<file path="config.mk">
export PLATFORM = ihp-sg13g2
export DESIGN_NAME = serial_cfg_tx
export DESIGN_NICKNAME = d
export VERILOG_FILES = /design/src/rtl/serial_cfg_tx.sv
export SDC_FILE = /design/constraint.sdc
export NUM_CORES = 1
export LEC_CHECK = 0
export ABC_AREA = 1
export BUFFER_PORTS_ARGS = -buffer_cell sg13g2_buf_2
export CAP_MARGIN = 25
export CELL_PAD_IN_SITES_DETAIL_PLACEMENT = 1
export CELL_PAD_IN_SITES_GLOBAL_PLACEMENT = 2
export CORE_AREA = 20 20 94 97
export DETAILED_ROUTE_END_ITERATION = 10
export DIE_AREA = 0 0 114 117
export GPL_ROUTABILITY_DRIVEN = 1
export PLACE_DENSITY = 0.86
export RECOVER_POWER = 25
export SLEW_MARGIN = 10
export SYNTH_ARGS = -nofsm -noshare
export SYNTH_HDL_FRONTEND = slang
export SYNTH_SLANG_ARGS = --single-unit
</file>
<file path="constraint.sdc">
create_clock -name i_clk -period 1.75 [get_ports i_clk]
set_input_delay 0.0875 -clock i_clk [delete_from_list [all_inputs] [get_ports i_clk]]
set_output_delay 0.0875 -clock i_clk [all_outputs]
set_load 0.02 [all_outputs]
</file>
<file path="src/rtl/serial_cfg_tx.sv">
// serial_cfg_tx: parallel config word -> MSB-first o_sclk/o_sdin frame.
// Build option: define SERIAL_CFG_PARITY_EN to append an even-parity bit.
// Ports: i_clk, i_resetbAll (async, active low),
//   i_cfg_data/i_cfg_valid/o_cfg_ready (word handshake),
//   o_sclk/o_sdin (serial pair), o_busy, o_done (1-cycle pulse),
//   o_frame_count (completed frames, wraps).
module serial_cfg_tx #(
  parameter int FRAME_BITS = 5,
  parameter int CLK_HALF   = 2,
  parameter int CNT_W      = 8
) (
  input  logic                  i_clk,
  input  logic                  i_resetbAll,
  input  logic [FRAME_BITS-1:0] i_cfg_data,
  input  logic                  i_cfg_valid,
  output logic                  o_cfg_ready,
  output logic                  o_sclk,
  output logic                  o_sdin,
  output logic                  o_busy,
  output logic                  o_done,
  output logic [CNT_W-1:0]      o_frame_count
);

`ifdef SERIAL_CFG_PARITY_EN
  localparam int NBITS = FRAME_BITS + 1;
`else
  localparam int NBITS = FRAME_BITS;
`endif
  localparam int PH_W = $clog2(CLK_HALF + 1);
  localparam int BC_W = $clog2(NBITS + 1);
  localparam logic [PH_W-1:0] PH_LAST = PH_W'(CLK_HALF - 1);
  localparam logic [BC_W-1:0] BC_LAST = BC_W'(NBITS - 1);

  typedef enum logic [1:0] {
    IDLE, SHIFT_LO, SHIFT_HI, DONE
  } state_t;

  state_t r_state, w_state_nx;

  logic [NBITS-1:0] r_shift, w_shift_nx;
  logic [BC_W-1:0]  r_bitcnt, w_bitcnt_nx;
  logic [PH_W-1:0]  r_phase, w_phase_nx;
  logic             r_ready, w_ready_nx;
  logic             r_sclk, w_sclk_nx;
  logic             r_sdin, w_sdin_nx;
  logic             r_busy, w_busy_nx;
  logic             r_done, w_done_nx;
  logic [CNT_W-1:0] r_cnt, w_cnt_nx;

  logic [NBITS-1:0] w_load;
  logic             w_ph_end;
  logic             w_last;

  // Parity (if enabled) rides along as the final shifted bit.
`ifdef SERIAL_CFG_PARITY_EN
  assign w_load = {i_cfg_data, ^i_cfg_data};
`else
  assign w_load = i_cfg_data;
`endif

  assign w_ph_end = (r_phase == PH_LAST);
  assign w_last   = (r_bitcnt == BC_LAST);

  always_ff @(posedge i_clk or negedge i_resetbAll) begin
    if (!i_resetbAll) begin
      r_state  <= IDLE;
      r_shift  <= '0;
      r_bitcnt <= '0;
      r_phase  <= '0;
      r_ready  <= 1'b1;
      r_sclk   <= 1'b0;
      r_sdin   <= 1'b0;
      r_busy   <= 1'b0;
      r_done   <= 1'b0;
      r_cnt    <= '0;
    end else begin
      r_state  <= w_state_nx;
      r_shift  <= w_shift_nx;
      r_bitcnt <= w_bitcnt_nx;
      r_phase  <= w_phase_nx;
      r_ready  <= w_ready_nx;
      r_sclk   <= w_sclk_nx;
      r_sdin   <= w_sdin_nx;
      r_busy   <= w_busy_nx;
      r_done   <= w_done_nx;
      r_cnt    <= w_cnt_nx;
    end
  end

  always_comb begin
    w_state_nx = r_state;
    unique case (r_state)
      IDLE:     if (i_cfg_valid) w_state_nx = SHIFT_LO;
      SHIFT_LO: if (w_ph_end) w_state_nx = SHIFT_HI;
      SHIFT_HI: if (w_ph_end) w_state_nx = w_last ? DONE : SHIFT_LO;
      DONE:     w_state_nx = IDLE;
      default:  w_state_nx = IDLE;
    endcase
  end

  always_comb begin
    w_shift_nx  = r_shift;
    w_bitcnt_nx = r_bitcnt;
    w_phase_nx  = r_phase;
    w_ready_nx  = r_ready;
    w_sclk_nx   = r_sclk;
    w_sdin_nx   = r_sdin;
    w_busy_nx   = r_busy;
    w_done_nx   = 1'b0;
    w_cnt_nx    = r_cnt;
    unique case (r_state)
      IDLE: begin
        if (i_cfg_valid) begin
          w_shift_nx  = w_load;
          w_sdin_nx   = w_load[NBITS-1];
          w_ready_nx  = 1'b0;
          w_busy_nx   = 1'b1;
          w_bitcnt_nx = '0;
          w_phase_nx  = '0;
        end
      end
      SHIFT_LO: begin
        if (w_ph_end) begin
          w_sclk_nx  = 1'b1;
          w_phase_nx = '0;
        end else begin
          w_phase_nx = r_phase + PH_W'(1);
        end
      end
      SHIFT_HI: begin
        if (w_ph_end) begin
          // Data only moves on the falling sclk edge.
          w_sclk_nx  = 1'b0;
          w_phase_nx = '0;
          if (!w_last) begin
            w_shift_nx  = r_shift << 1;
            w_sdin_nx   = r_shift[NBITS-2];
            w_bitcnt_nx = r_bitcnt + BC_W'(1);
          end else begin
            w_sdin_nx = 1'b0;
            w_done_nx = 1'b1;
            w_cnt_nx  = r_cnt + CNT_W'(1);
          end
        end else begin
          w_phase_nx = r_phase + PH_W'(1);
        end
      end
      DONE: begin
        w_busy_nx  = 1'b0;
        w_ready_nx = 1'b1;
      end
      default: begin
        w_ready_nx = 1'b1;
        w_busy_nx  = 1'b0;
      end
    endcase
  end

  assign o_cfg_ready   = r_ready;
  assign o_sclk        = r_sclk;
  assign o_sdin        = r_sdin;
  assign o_busy        = r_busy;
  assign o_done        = r_done;
  assign o_frame_count = r_cnt;

endmodule

</file>
==> results of run 1 <==
[stage by stage]
step	hold WS (ns)	setup slack, ns	cell area [um^2]	power [uW]
3_5_place_dp	0.273	0.585	2240	1390
3_3_place_gp	0.270	0.622	2240	1370
5_1_grt	0.0887	0.443	2310	1690
2_1_floorplan	0.185	0.827	2040	1270
4_1_cts	0.0800	0.567	2310	1610
6_report	0.0799	0.577	2310	1590
[worst max-delay path: cells and delay by family, from the launching register on]
family,cells,cell delay (ns)
simple gates,4,0.44
buf+inv,2,0.27
flops,1,0.21
compound gates,1,0.12
[report_power, final]
part           internal (uW)  total [uW]  switching (uW)
sequential               935         992            56.5
clock                    105         217             112
combinational            134         385             250
[worst paths after layout]
path / start / to / cells past startpoint
worst max-delay path: r_phase[0] / r_shift[0] / 7
worst min-delay path: i_cfg_data[0] / r_shift[0] / 3
worst max register to register: r_phase[0] / r_shift[0] / 7
worst min register to register: o_frame_count[7] / o_frame_count[7] / 1
max in group asynchronous: i_resetbAll / r_shift[1] / 3
min in group asynchronous: i_resetbAll / o_frame_count[3] / 1
[cells in the final DEF (no fill, tap or decap)]
cell / n
sg13g2_and3_1: 1
sg13g2_nand2_2: 1
sg13g2_xor2_1: 1
sg13g2_inv_1: 16
sg13g2_nand3_1: 6
sg13g2_nor3_2: 1
sg13g2_nor2_1: 2
sg13g2_xnor2_1: 5
sg13g2_buf_4: 5
sg13g2_inv_2: 1
sg13g2_nor2_2: 2
sg13g2_buf_2: 19
sg13g2_nor3_1: 3
sg13g2_nand2b_1: 5
sg13g2_nor2b_1: 3
sg13g2_o21ai_1: 17
sg13g2_nand2_1: 23
sg13g2_a21oi_1: 8
sg13g2_dfrbpq_1: 24
sg13g2_nand3b_1: 1
sg13g2_buf_1: 7
sg13g2_inv_4: 1
sg13g2_nor4_1: 1
[final cells by class]
type / count / area [um^2] / share of cell area, %
inverter: 18 / 105 / 4.55
clock buffer: 5 / 72.6 / 3.14
multi-input combinational: 80 / 735 / 31.8
sequential: 24 / 1180 / 50.9
timing repair buffer: 26 / 223 / 9.65
[state kept, by name (all words and copies together), names as in the netlist, 2 cells and up]
signal / flops
r_bitcnt: 3
r_shift: 4
o_frame_count: 8
r_state: 2
r_phase: 2
[per-layer routing]
metal / share of wire [%] / GRT usage, %
Metal5: 0 / 0
Metal4: 0.48 / 0
Metal3: 44 / 6.44
Metal2: 56 / 9.95
[kinds of logic (layout without fill, tap and decap cells)]
family	Yosys count	count (layout)	synth area share [%]
and+or+nand+nor	49	49	20.7
AOI/OAI and AO/OA	25	25	11.1
DFF	24	24	57.7
buffers and inverters	20	49	6.23
xor gates and xnor gates	6	6	4.27
==> results.rst, run 1 <==
.. list-table::
   :header-rows: 1

   * - Metric
     - Value
   * - Prevailing post-synth register cell
     - sg13g2_dfrbpq_1
   * - Antenna violations before repair
     - 0
   * - Fin Clk Skew
     - 0.00603 ns
   * - Post-layout net count
     - 163
   * - Largest buffer count on any clock path
     - 2
   * - Number of core rows
     - 19
   * - GR Overflow Total
     - 0
   * - Run status
     - finished clean
   * - Pin count of the biggest net entering global routing
     - 9
   * - Crit path top cell by count
     - sg13g2_nand2_1
   * - RSZ-0062 raised after global routing
     - no
   * - Slew Limit Fails
     - 0
   * - Count of non-filler cells in the finished layout
     - 153
   * - Warnings from Yosys
     - 1
   * - Mean cell area of the mapped netlist
     - 16.4 um^2
   * - Fmax
     - 852 MHz
   * - Aggregate negative setup slack
     - 0 ns
   * - Time the final worst path needs with I/O delays and setup
     - 1.17 ns
   * - # Post-CTS Setup Buffers
     - 0
   * - Post-Syn Nets
     - 132
   * - IR Drop Worst-Case VDD
     - 0.00756 V
   * - Number of levels the H-tree was split into
     - 2
   * - Number of gates resized after CTS
     - 0
   * - Overall track demand over capacity in global routing
     - 4.01%
   * - Wire length per cell after detailed routing
     - 23.3 um
   * - Total power density per cell area
     - 690 nW/um^2
   * - Y dimension of the die
     - 117 um
   * - Metal3 routed WL
     - 1560 um
   * - Seq/Total Area, Yosys
     - 57.7%
   * - Post-layout util
     - 43.8%
   * - Cell area after synthesis
     - 2040 um^2
   * - Post-detailed-placement half-perimeter wirelength
     - 2840 um
   * - Detailed-routed wire length on Metal4
     - 17 um
   * - Crit path capture type
     - flip-flop
   * - CTS hold repair buffers
     - 0
   * - Leak pwr
     - 0.178 uW
   * - FF+latch count, synth
     - 24
   * - Clock slew seen by the registers of the worst setup and hold paths
     - 0.05 ns
   * - Relative area change from synthesis to final layout
     - 13.4%
   * - Setup Viol. Count Final
     - 0
   * - Worst reg-to-reg setup slack
     - 0.58 ns
   * - Count leader, synth
     - sg13g2_dfrbpq_1
   * - Fill cell instance count of the final layout
     - 388
   * - CTS Root Buffer Type
     - sg13g2_buf_4
   * - Critical path required time
     - 1.81 ns
   * - Die footprint
     - 13300 um^2
   * - Core outline area
     - 5270 um^2
   * - Pins over their fanout limit
     - 0
   * - Critical Path, Cell by Cell
     - nand2b_1 -> inv_1 -> nand2_1 -> nand2_1 -> nand2_2 -> buf_1 -> o21ai_1
   * - Num Clock Sinks
     - 24
   * - Iteration-0 DRC Markers
     - 34
   * - Area fraction of the dominant cell type after synthesis
     - 57.7%
   * - Clock tree from TritonCTS
     - built
   * - Commonest cells post-synth
     - 24 x sg13g2_dfrbpq_1, 23 x sg13g2_nand2_1, 17 x sg13g2_o21ai_1, 16 x sg13g2_inv_1, 8 x sg13g2_a21oi_1
   * - Vias in the first global route
     - 945
   * - Class of the most critical setup path
     - flip-flop to flip-flop
   * - Post-synthesis cell type count
     - 22
   * - Slew Limit Headroom
     - 90.8%
   * - Biggest area consumer among synthesized cells
     - sg13g2_dfrbpq_1
   * - First-pass GRT wire length
     - 5830 um
   * - Total via count in the routed design
     - 845
   * - Fraction of layout cells with a size suffix above 1
     - 19.6%
   * - Kind of start point of the critical path
     - flip-flop
   * - Worst slew pin tran
     - 0.232 ns
   * - Final Routed Wirelength
     - 3570 um
   * - Number of tap cells inserted
     - 0
   * - Area contributors post-synth
     - sg13g2_dfrbpq_1 58%, sg13g2_nand2_1 8.2%, sg13g2_o21ai_1 7.6%
   * - Routed Metal2 length
     - 1990 um
   * - Slowest stage delay, CP
     - 0.21 ns
   * - DRC errors left
     - 0
   * - Clock Latency Late Sink
     - 0.19 ns
   * - Number of cells in the design after placement
     - 148
   * - Max Fanout on Critical Path
     - 8
   * - N_diodes
     - 0
   * - Initial Utilization
     - 38.6%
   * - Routed via count divided by cell count
     - 5.52
   * - Critical-path top delay cell
     - sg13g2_dfrbpq_1
   * - CP arrival
     - 1.23 ns
   * - Count of port buffers added during placement
     - 20
   * - Hold WC Path Type
     - input pin to flip-flop
   * - Routability-driven placement congestion ratio
     - 0.493
   * - Die boundary width
     - 114 um
   * - Final Hold Fails
     - 0
   * - I/O pins
     - 21
   * - TritonRoute pass-1 iters
     - 4
   * - Final Cycle Share
     - 67.0%
   * - Number of standard cells after synthesis
     - 124
   * - Total CTS buffers
     - 5
   * - Number of max-cap violations
     - 0
   * - Remaining antenna violation count after routing
     - 0
Note: power is estimated with default switching activity, not from simulation.
==> run 2, diff against run 1 <==
ABC_AREA = 0   (was 1)
CORE_AREA = 20 20 97 100   (was 20 20 94 97)
DIE_AREA = 0 0 117 120   (was 0 0 114 117)
PLACE_DENSITY = 0.81   (was 0.86)
clock period = 1.1 ns   (was 1.75 ns; I/O delays follow)
==> run 2 against run 1 <==
Global-route usage up 0.14 points. Critical path depth down 3. Hold slack worse by 0.048 ns. Worst setup slack worse by 0.49 ns. Final cell count down 2.0%. Die area up 5.3%. Wire length up 6.6%. Utilization down 1.9 points. Area after synthesis up 3.9%. Synthesized cell count down 6.5%. First-iteration DRC count down 2.9%. Sequential cell count unchanged. Critical endpoint is now o_frame_count[7].
==> results.rst, run 2 <==
.. list-table::
   :header-rows: 1

   * - Metric
     - Value
   * - Y dimension of the die
     - 120 um (+2.6%)
   * - IR Drop Worst-Case VDD
     - 0.00657 V (-13%)
   * - Worst slew pin tran
     - 0.206 ns (-0.0255 ns)
   * - Fill cell instance count of the final layout
     - 423 (+9.0%)
   * - Post-layout util
     - 41.9% (-1.9 points)
   * - Relative area change from synthesis to final layout
     - 14.9%
   * - Path length in cells of the critical path
     - 4 (-3)
   * - Mean cell area of the mapped netlist
     - 18.3 um^2 (+11%)
   * - Post-layout net count
     - 160 (-1.8%)
   * - RSZ-0062 raised after global routing
     - no
   * - Reg2Reg Launch Point
     - r_phase[0]
   * - Count leader, synth
     - sg13g2_dfrbpq_1
   * - Count of non-filler cells in the finished layout
     - 150 (-2.0%)
   * - Critical-path top delay cell
     - sg13g2_or4_1
   * - N_diodes
     - 0 (unchanged)
   * - Fmax
     - 984 MHz (+15%)
   * - Wire length per cell after detailed routing
     - 25.4 um (+8.7%)
   * - Aggregate negative setup slack
     - 0 ns (unchanged)
   * - Final Cycle Share
     - 92.4% (+25 points)
   * - Most common cell after layout, fill and taps aside
     - sg13g2_dfrbpq_1
   * - Hold WC Path Type
     - input pin to flip-flop
   * - DRC errors left
     - 0 (unchanged)
   * - Total via count in the routed design
     - 878 (+3.9%)
   * - Post-detailed-placement half-perimeter wirelength
     - 3030 um (+6.6%)
   * - Area fraction of the dominant cell type after synthesis
     - 55.5% (-2.2 points)
   * - Pin count of the biggest net entering global routing
     - 9 (unchanged)
   * - Clock slew seen by the registers of the worst setup and hold paths
     - 0.05 ns (about the same)
   * - Clock Latency Late Sink
     - 0.19 ns (about the same)
   * - Initial Utilization
     - 36.5% (-2.2 points)
   * - Overall track demand over capacity in global routing
     - 4.15% (+0.14 points)
   * - Die footprint
     - 14000 um^2 (+5.3%)
   * - Cell count of the worst hold path
     - 3 (unchanged)
   * - Crit path launch
     - r_phase[0]
   * - Setup Viol. Count Final
     - 0 (unchanged)
   * - Run status
     - finished clean
   * - Slew Limit Headroom
     - 91.8% (+1.0 points)
   * - Pins over their fanout limit
     - 0 (unchanged)
   * - FF+latch count, synth
     - 24 (unchanged)
   * - CP arrival
     - 1.08 ns (-0.15 ns)
   * - Final Hold Fails
     - 0 (unchanged)
   * - Number of levels the H-tree was split into
     - 2 (unchanged)
   * - Number of cells in the design after placement
     - 144 (-2.7%)
   * - Biggest area consumer among synthesized cells
     - sg13g2_dfrbpq_1
   * - Number of tap cells inserted
     - 0 (unchanged)
   * - R2R depth
     - 4 (-3)
   * - Clock tree from TritonCTS
     - built
   * - Worst reg-to-reg setup slack
     - 0.08 ns (-0.49 ns)
   * - Critical Path, Cell by Cell
     - nand2b_2 -> or4_1 -> nor3_2 -> xor2_1
   * - CTS Root Buffer Type
     - sg13g2_buf_4
   * - Fraction of layout cells with a size suffix above 1
     - 20.0% (+0.39 points)
   * - Max Fanout on Critical Path
     - 6 (-2)
   * - Cell area after synthesis
     - 2120 um^2 (+3.9%)
   * - Slew Limit Fails
     - 0 (unchanged)
   * - Die boundary width
     - 117 um (+2.6%)
   * - Warnings from Yosys
     - 1 (unchanged)
   * - Routability-driven placement congestion ratio
     - 0.516 (+4.7%)
   * - Iteration-0 DRC Markers
     - 33 (-2.9%)
   * - Post-Syn Nets
     - 124 (-6.1%)
   * - First-pass GRT wire length
     - 6190 um (+6.2%)
   * - Prevailing post-synth register cell
     - sg13g2_dfrbpq_1
   * - Commonest non-fill, non-tap cells in the layout
     - 24 x sg13g2_dfrbpq_1, 19 x sg13g2_buf_2, 14 x sg13g2_buf_1
   * - Commonest cells post-synth
     - 24 x sg13g2_dfrbpq_1, 10 x sg13g2_nor2_1, 9 x sg13g2_a21oi_1, 8 x sg13g2_o21ai_1
   * - Final Routed Wirelength
     - 3810 um (+6.6%)
   * - Source of the worst hold timing path
     - i_cfg_data[0]
   * - TritonRoute pass-1 iters
     - 4 (unchanged)
   * - Remaining antenna violation count after routing
     - 0 (unchanged)
   * - CTS hold repair buffers
     - 0 (unchanged)
   * - Class of the most critical setup path
     - flip-flop to flip-flop
   * - Routed via count divided by cell count
     - 5.85 (+6.0%)
   * - Leak pwr
     - 0.205 uW (+15%)
   * - GR Overflow Total
     - 0 (unchanged)
   * - Total power density per cell area
     - 1170 nW/um^2 (+69%)
   * - Total CTS buffers
     - 5 (unchanged)
   * - Number of flip-flops under the largest register name
     - 8 (unchanged)
   * - Core outline area
     - 5810 um^2 (+10%)
   * - Number of core rows
     - 20 (+1)
   * - Post-synthesis cell type count
     - 28 (+27%)
   * - Time the final worst path needs with I/O delays and setup
     - 1.02 ns (-0.157 ns)
   * - Count of port buffers added during placement
     - 20 (unchanged)
   * - Critical path required time
     - 1.17 ns (-0.64 ns)
   * - Bufs and invs on worst path
     - 0 (-2)
   * - Worst hold-check slack
     - 0.0324 ns (-0.0475 ns)
   * - Slowest stage delay, CP
     - 0.28 ns (+0.07 ns)
   * - Largest buffer count on any clock path
     - 2 (unchanged)
   * - Vias in the first global route
     - 972 (+2.9%)
   * - I/O pins
     - 21 (unchanged)
   * - Num Clock Sinks
     - 24 (unchanged)
   * - Fin Clk Skew
     - 0.00444 ns (-0.00159 ns)
   * - Kind of start point of the critical path
     - flip-flop
   * - Number of max-cap violations
     - 0 (unchanged)
   * - Kind of cell with the highest combined delay on the critical path
     - simple AND/OR/NAND/NOR gates
   * - Antenna violations before repair
     - 0 (unchanged)
   * - Number of standard cells after synthesis
     - 116 (-6.5%)
   * - Crit path capture type
     - flip-flop
   * - Area contributors post-synth
     - sg13g2_dfrbpq_1 56%, sg13g2_mux2_1 5.1%, sg13g2_a21oi_1 3.9%
   * - Seq/Total Area, Yosys
     - 55.5% (-2.2 points)
-- run 2: cell types whose count changed after synthesis, sizes merged, moves of 6 or more --
| cell | before | now |
|---|---|---|
| inv | 18 | 7 |
| mux2 | 0 | 6 |
| nand2 | 24 | 7 |
| nor2 | 4 | 11 |
| o21ai | 17 | 8 |
-- run 2: tightest hold or removal path: stages --
cell and delay [ns]:
sg13g2_buf_2 0.06, sg13g2_nand3_1 0.03, sg13g2_o21ai_1 0.05
-- run 2: power breakdown --
group	switching, uW	total (uW)	internal (uW)
clock network	175	342	167
registers	130	1680	1550
logic	449	817	368
-- run 2: metrics by stage --
stage | cell area, um^2 | power, uW | worst slack (ns)
3_5_place_dp | 2350 | 2520 | 0.0605
2_1_floorplan | 2120 | 2260 | 0.137
3_3_place_gp | 2350 | 2490 | 0.131
4_1_cts | 2420 | 2860 | 0.0453
5_1_grt | 2430 | 3030 | 0.00611
6_report | 2430 | 2840 | 0.0839
-- run 2: logic make-up after synthesis --
logic type | share of synthesized area [%]
and+or+nand+nor | 20.1
xor gates and xnor gates | 6.17
muxes | 5.14
AOI/OAI and AO/OA | 9.42
buffers and inverters | 3.60
DFF | 55.5
-- run 2: layer usage --
| layer | up-vias | track usage (%) | wire length, um |
|---|---|---|---|
| Metal1 | 483 | - | - |
| Metal2 | 393 | 10.8 | 2150 |
| Metal3 | 2 | 6.43 | 1630 |
| Metal4 | 0 | 0 | 26 |
| Metal5 | - | 0 | 0 |
-- run 2: area by class of cell --
type / count / area (um^2) / share of cell area [%]
timing repair buffer: 33 / 274 / 11.3
sequential: 24 / 1180 / 48.3
multi-input combinational: 81 / 873 / 35.9
inverter: 7 / 38.1 / 1.57
clock buffer: 5 / 72.6 / 2.98
-- run 2: timing repair --
action / 4_1_cts / 5_1_grt
setup buffers: 0 / 1
gates resized for setup: 0 / 2
setup endpoints to repair: 0 / 4
-- run 2: final timing paths --
path / endpoint
worst max-delay path: o_frame_count[7]
worst min-delay path: r_shift[0]
worst max register to register: o_frame_count[7]
worst min register to register: o_frame_count[7]
max in group asynchronous: o_frame_count[1]
min in group asynchronous: r_shift[2]
==> run 3, diff against run 2 <==
CELL_PAD_IN_SITES_DETAIL_PLACEMENT = not set   (was 1)
CELL_PAD_IN_SITES_GLOBAL_PLACEMENT = not set   (was 2)
CORE_AREA = 20 20 90 93   (was 20 20 97 100)
DIE_AREA = 0 0 110 113   (was 0 0 117 120)
MAX_ROUTING_LAYER = Metal4   (was not set)
PLACE_DENSITY = 0.66   (was 0.81)
==> run 3 against run 2 <==
Sequential share of layout area stayed put. Final area is the same. First-iteration DRC count is 36% lower. Power rose by 0.29%. Fmax up 1.4%. Wire length shrank 8.8%. Clock power up 1%. Global-route usage rose by 1.8 points. Clock skew about the same. Non-clock buffer count rose by 1. Worst setup slack better by 0.014 ns. Register-to-register slack about the same.
==> results.rst, run 3 (synthesis gave the netlist of run 2 again) <==
.. list-table::
   :header-rows: 1

   * - Metric
     - Value
   * - Post-detailed-placement half-perimeter wirelength
     - 2740 um (-9.6%)
   * - GR Overflow Total
     - 0 (unchanged)
   * - Number of core rows
     - 18 (-10%)
   * - Clock slew seen by the registers of the worst setup and hold paths
     - 0.04 ns (about the same)
   * - Number of tap cells inserted
     - 0 (unchanged)
   * - Worst slew pin tran
     - 0.236 ns (+0.0293 ns)
   * - Global routing usage on Metal3
     - 6.72% (+0.30 points)
   * - Worst reg-to-reg setup slack
     - 0.1 ns (about the same)
   * - Leak pwr
     - 0.156 uW (-24%)
   * - Routability-driven placement congestion ratio
     - 0.609 (+18%)
   * - Routed via count divided by cell count
     - 5.84 (-0.21%)
   * - DRC errors left
     - 0 (unchanged)
   * - Commonest non-fill, non-tap cells in the layout
     - 24 x sg13g2_dfrbpq_1, 19 x sg13g2_buf_2, 15 x sg13g2_buf_1
   * - Remaining antenna violation count after routing
     - 0 (unchanged)
   * - Wire length per cell after detailed routing
     - 23.0 um (-9.4%)
   * - Post-route cell area
     - 2430 um^2 (unchanged)
   * - Placement Cell Area
     - 2360 um^2 (+0.62%)
   * - Vias in the first global route
     - 956 (-1.6%)
   * - IR Drop Worst-Case VDD
     - 0.0145 V (+120%)
   * - Crit path capture type
     - flip-flop
   * - CP arrival
     - 1.08 ns (about the same)
   * - Count of port buffers added during placement
     - 20 (unchanged)
   * - Number of max-cap violations
     - 0 (unchanged)
   * - Worst hold endpoint
     - r_shift[0]
   * - Slew Limit Headroom
     - 90.6% (-1.2 points)
   * - R2R Path End
     - o_frame_count[4]
   * - Global routing's busiest layer
     - Metal2
   * - Post-layout net count
     - 161 (+0.63%)
   * - Fraction of layout cells with a size suffix above 1
     - 18.5% (-1.5 points)
   * - RSZ-0062 raised after global routing
     - no
   * - Num Clock Sinks
     - 24 (unchanged)
   * - # Post-CTS Setup Buffers
     - 0 (unchanged)
   * - Fin Clk Skew
     - 0.00445 ns (+0.0000116 ns)
   * - R2R depth
     - 4 (unchanged)
   * - Total CTS buffers
     - 5 (unchanged)
   * - Largest buffer count on any clock path
     - 2 (unchanged)
   * - Reg2Reg Launch Point
     - r_phase[1]
   * - Final Hold Fails
     - 0 (unchanged)
   * - Number of gates resized after CTS
     - 0 (unchanged)
   * - First-pass GRT wire length
     - 5690 um (-8.1%)
   * - Number of levels the H-tree was split into
     - 2 (unchanged)
   * - Initial Utilization
     - 44.7% (+8.2 points)
   * - Die footprint
     - 12400 um^2 (-11%)
   * - Antenna violations before repair
     - 0 (unchanged)
   * - Pin count of the biggest net entering global routing
     - 9 (unchanged)
   * - Iteration-0 DRC Markers
     - 21 (-36%)
   * - N_diodes
     - 0 (unchanged)
   * - Kind of start point of the critical path
     - flip-flop
   * - Cell count of the worst hold path
     - 3 (unchanged)
   * - Fmax
     - 998 MHz (+1.4%)
   * - Run status
     - finished clean
   * - Pins over their fanout limit
     - 0 (unchanged)
   * - I/O pins
     - 21 (unchanged)
   * - Class of the most critical setup path
     - flip-flop to flip-flop
   * - Final Routed Wirelength
     - 3470 um (-8.8%)
   * - Number of flip-flops under the largest register name
     - 8 (unchanged)
   * - Critical path required time
     - 1.18 ns (about the same)
   * - Hold WC Path Type
     - input pin to flip-flop
   * - TritonRoute pass-1 iters
     - 4 (unchanged)
   * - CTS hold repair buffers
     - 0 (unchanged)
   * - Relative area change from synthesis to final layout
     - 14.9% (unchanged)
   * - Most common cell after layout, fill and taps aside
     - sg13g2_dfrbpq_1
   * - CTS Root Buffer Type
     - sg13g2_buf_4
   * - Total power density per cell area
     - 1170 nW/um^2 (+0.29%)
   * - Aggregate negative setup slack
     - 0 ns (unchanged)
   * - Core outline area
     - 4740 um^2 (-18%)
   * - Max Fanout on Critical Path
     - 6 (unchanged)
   * - Source of the worst hold timing path
     - i_cfg_data[0]
   * - Clock tree from TritonCTS
     - built
   * - Overall track demand over capacity in global routing
     - 5.96% (+1.8 points)
   * - Slew Limit Fails
     - 0 (unchanged)
   * - Die boundary width
     - 110 um (-6.0%)
   * - Total via count in the routed design
     - 882 (+0.46%)
   * - Clock Latency Late Sink
     - 0.19 ns (about the same)
   * - Final Cycle Share
     - 91.1% (-1.2 points)
   * - Time the final worst path needs with I/O delays and setup
     - 1.00 ns (-0.0137 ns)
   * - Fraction of Metal4 tracks used by global routing
     - 0% (unchanged)
   * - Metal2 Track Usage GR
     - 10.8% (+0.051 points)
   * - Y dimension of the die
     - 113 um (-5.8%)
   * - Setup Viol. Count Final
     - 0 (unchanged)
-- run 3: layer usage --
| layer | vias to the layer above | routed length [um] |
|---|---|---|
| Metal1 | 490 | - |
| Metal2 | 386 | 1830 |
| Metal3 | 6 | 1620 |
| Metal4 | 0 | 26 |
| Metal5 | - | 0 |
-- run 3: cell type report --
cell class                 instances  area, um^2
clock buffer                       5        72.6
fill                             271        2300
inverter                           7        38.1
multi-input combinational         81         865
sequential                        24        1180
timing repair buffer              34         281
-- run 3: worst max-delay path: stages (launching register included) --
cell and delay, ns:
sg13g2_dfrbpq_1 0.19, sg13g2_nand2b_2 0.18, sg13g2_nor4_2 0.24, sg13g2_nand4_1 0.17, sg13g2_xnor2_1 0.11
-- run 3: metrics by stage --
step / cells / setup slack (ns) / hold slack, ns / util [%] / total power [uW]
final: 151 / 0.0976 / 0.0389 / 51.4 / 2850
after global routing: 151 / 0.0231 / 0.0320 / 51.4 / 3020
after CTS: 151 / 0.0928 / 0.0359 / 51.4 / 2880
after detailed placement: 146 / 0.109 / 0.245 / 49.9 / 2520
after global placement: 146 / 0.125 / 0.243 / 49.9 / 2500
after floorplan: 116 / 0.137 / 0.152 / - / 2260
-- run 3: power by group --
part	total, uW	switching, uW	internal, uW
Clock	346	179	167
Sequential	1670	112	1550
Combinational	839	466	373
-- run 3: how the worst max path moves through the flow --
stage	startpoint	endpoint	slack, ns	cells after the start
5_1_grt	r_state[1]	o_frame_count[4]	0.02	4
4_1_cts	r_phase[1]	o_frame_count[4]	0.09	4
3_5_place_dp	r_phase[1]	o_frame_count[4]	0.11	4
6_report	r_phase[1]	o_frame_count[4]	0.1	4
3_3_place_gp	r_phase[1]	o_frame_count[4]	0.12	4
2_1_floorplan	r_state[0]	r_shift[1]	0.14	6
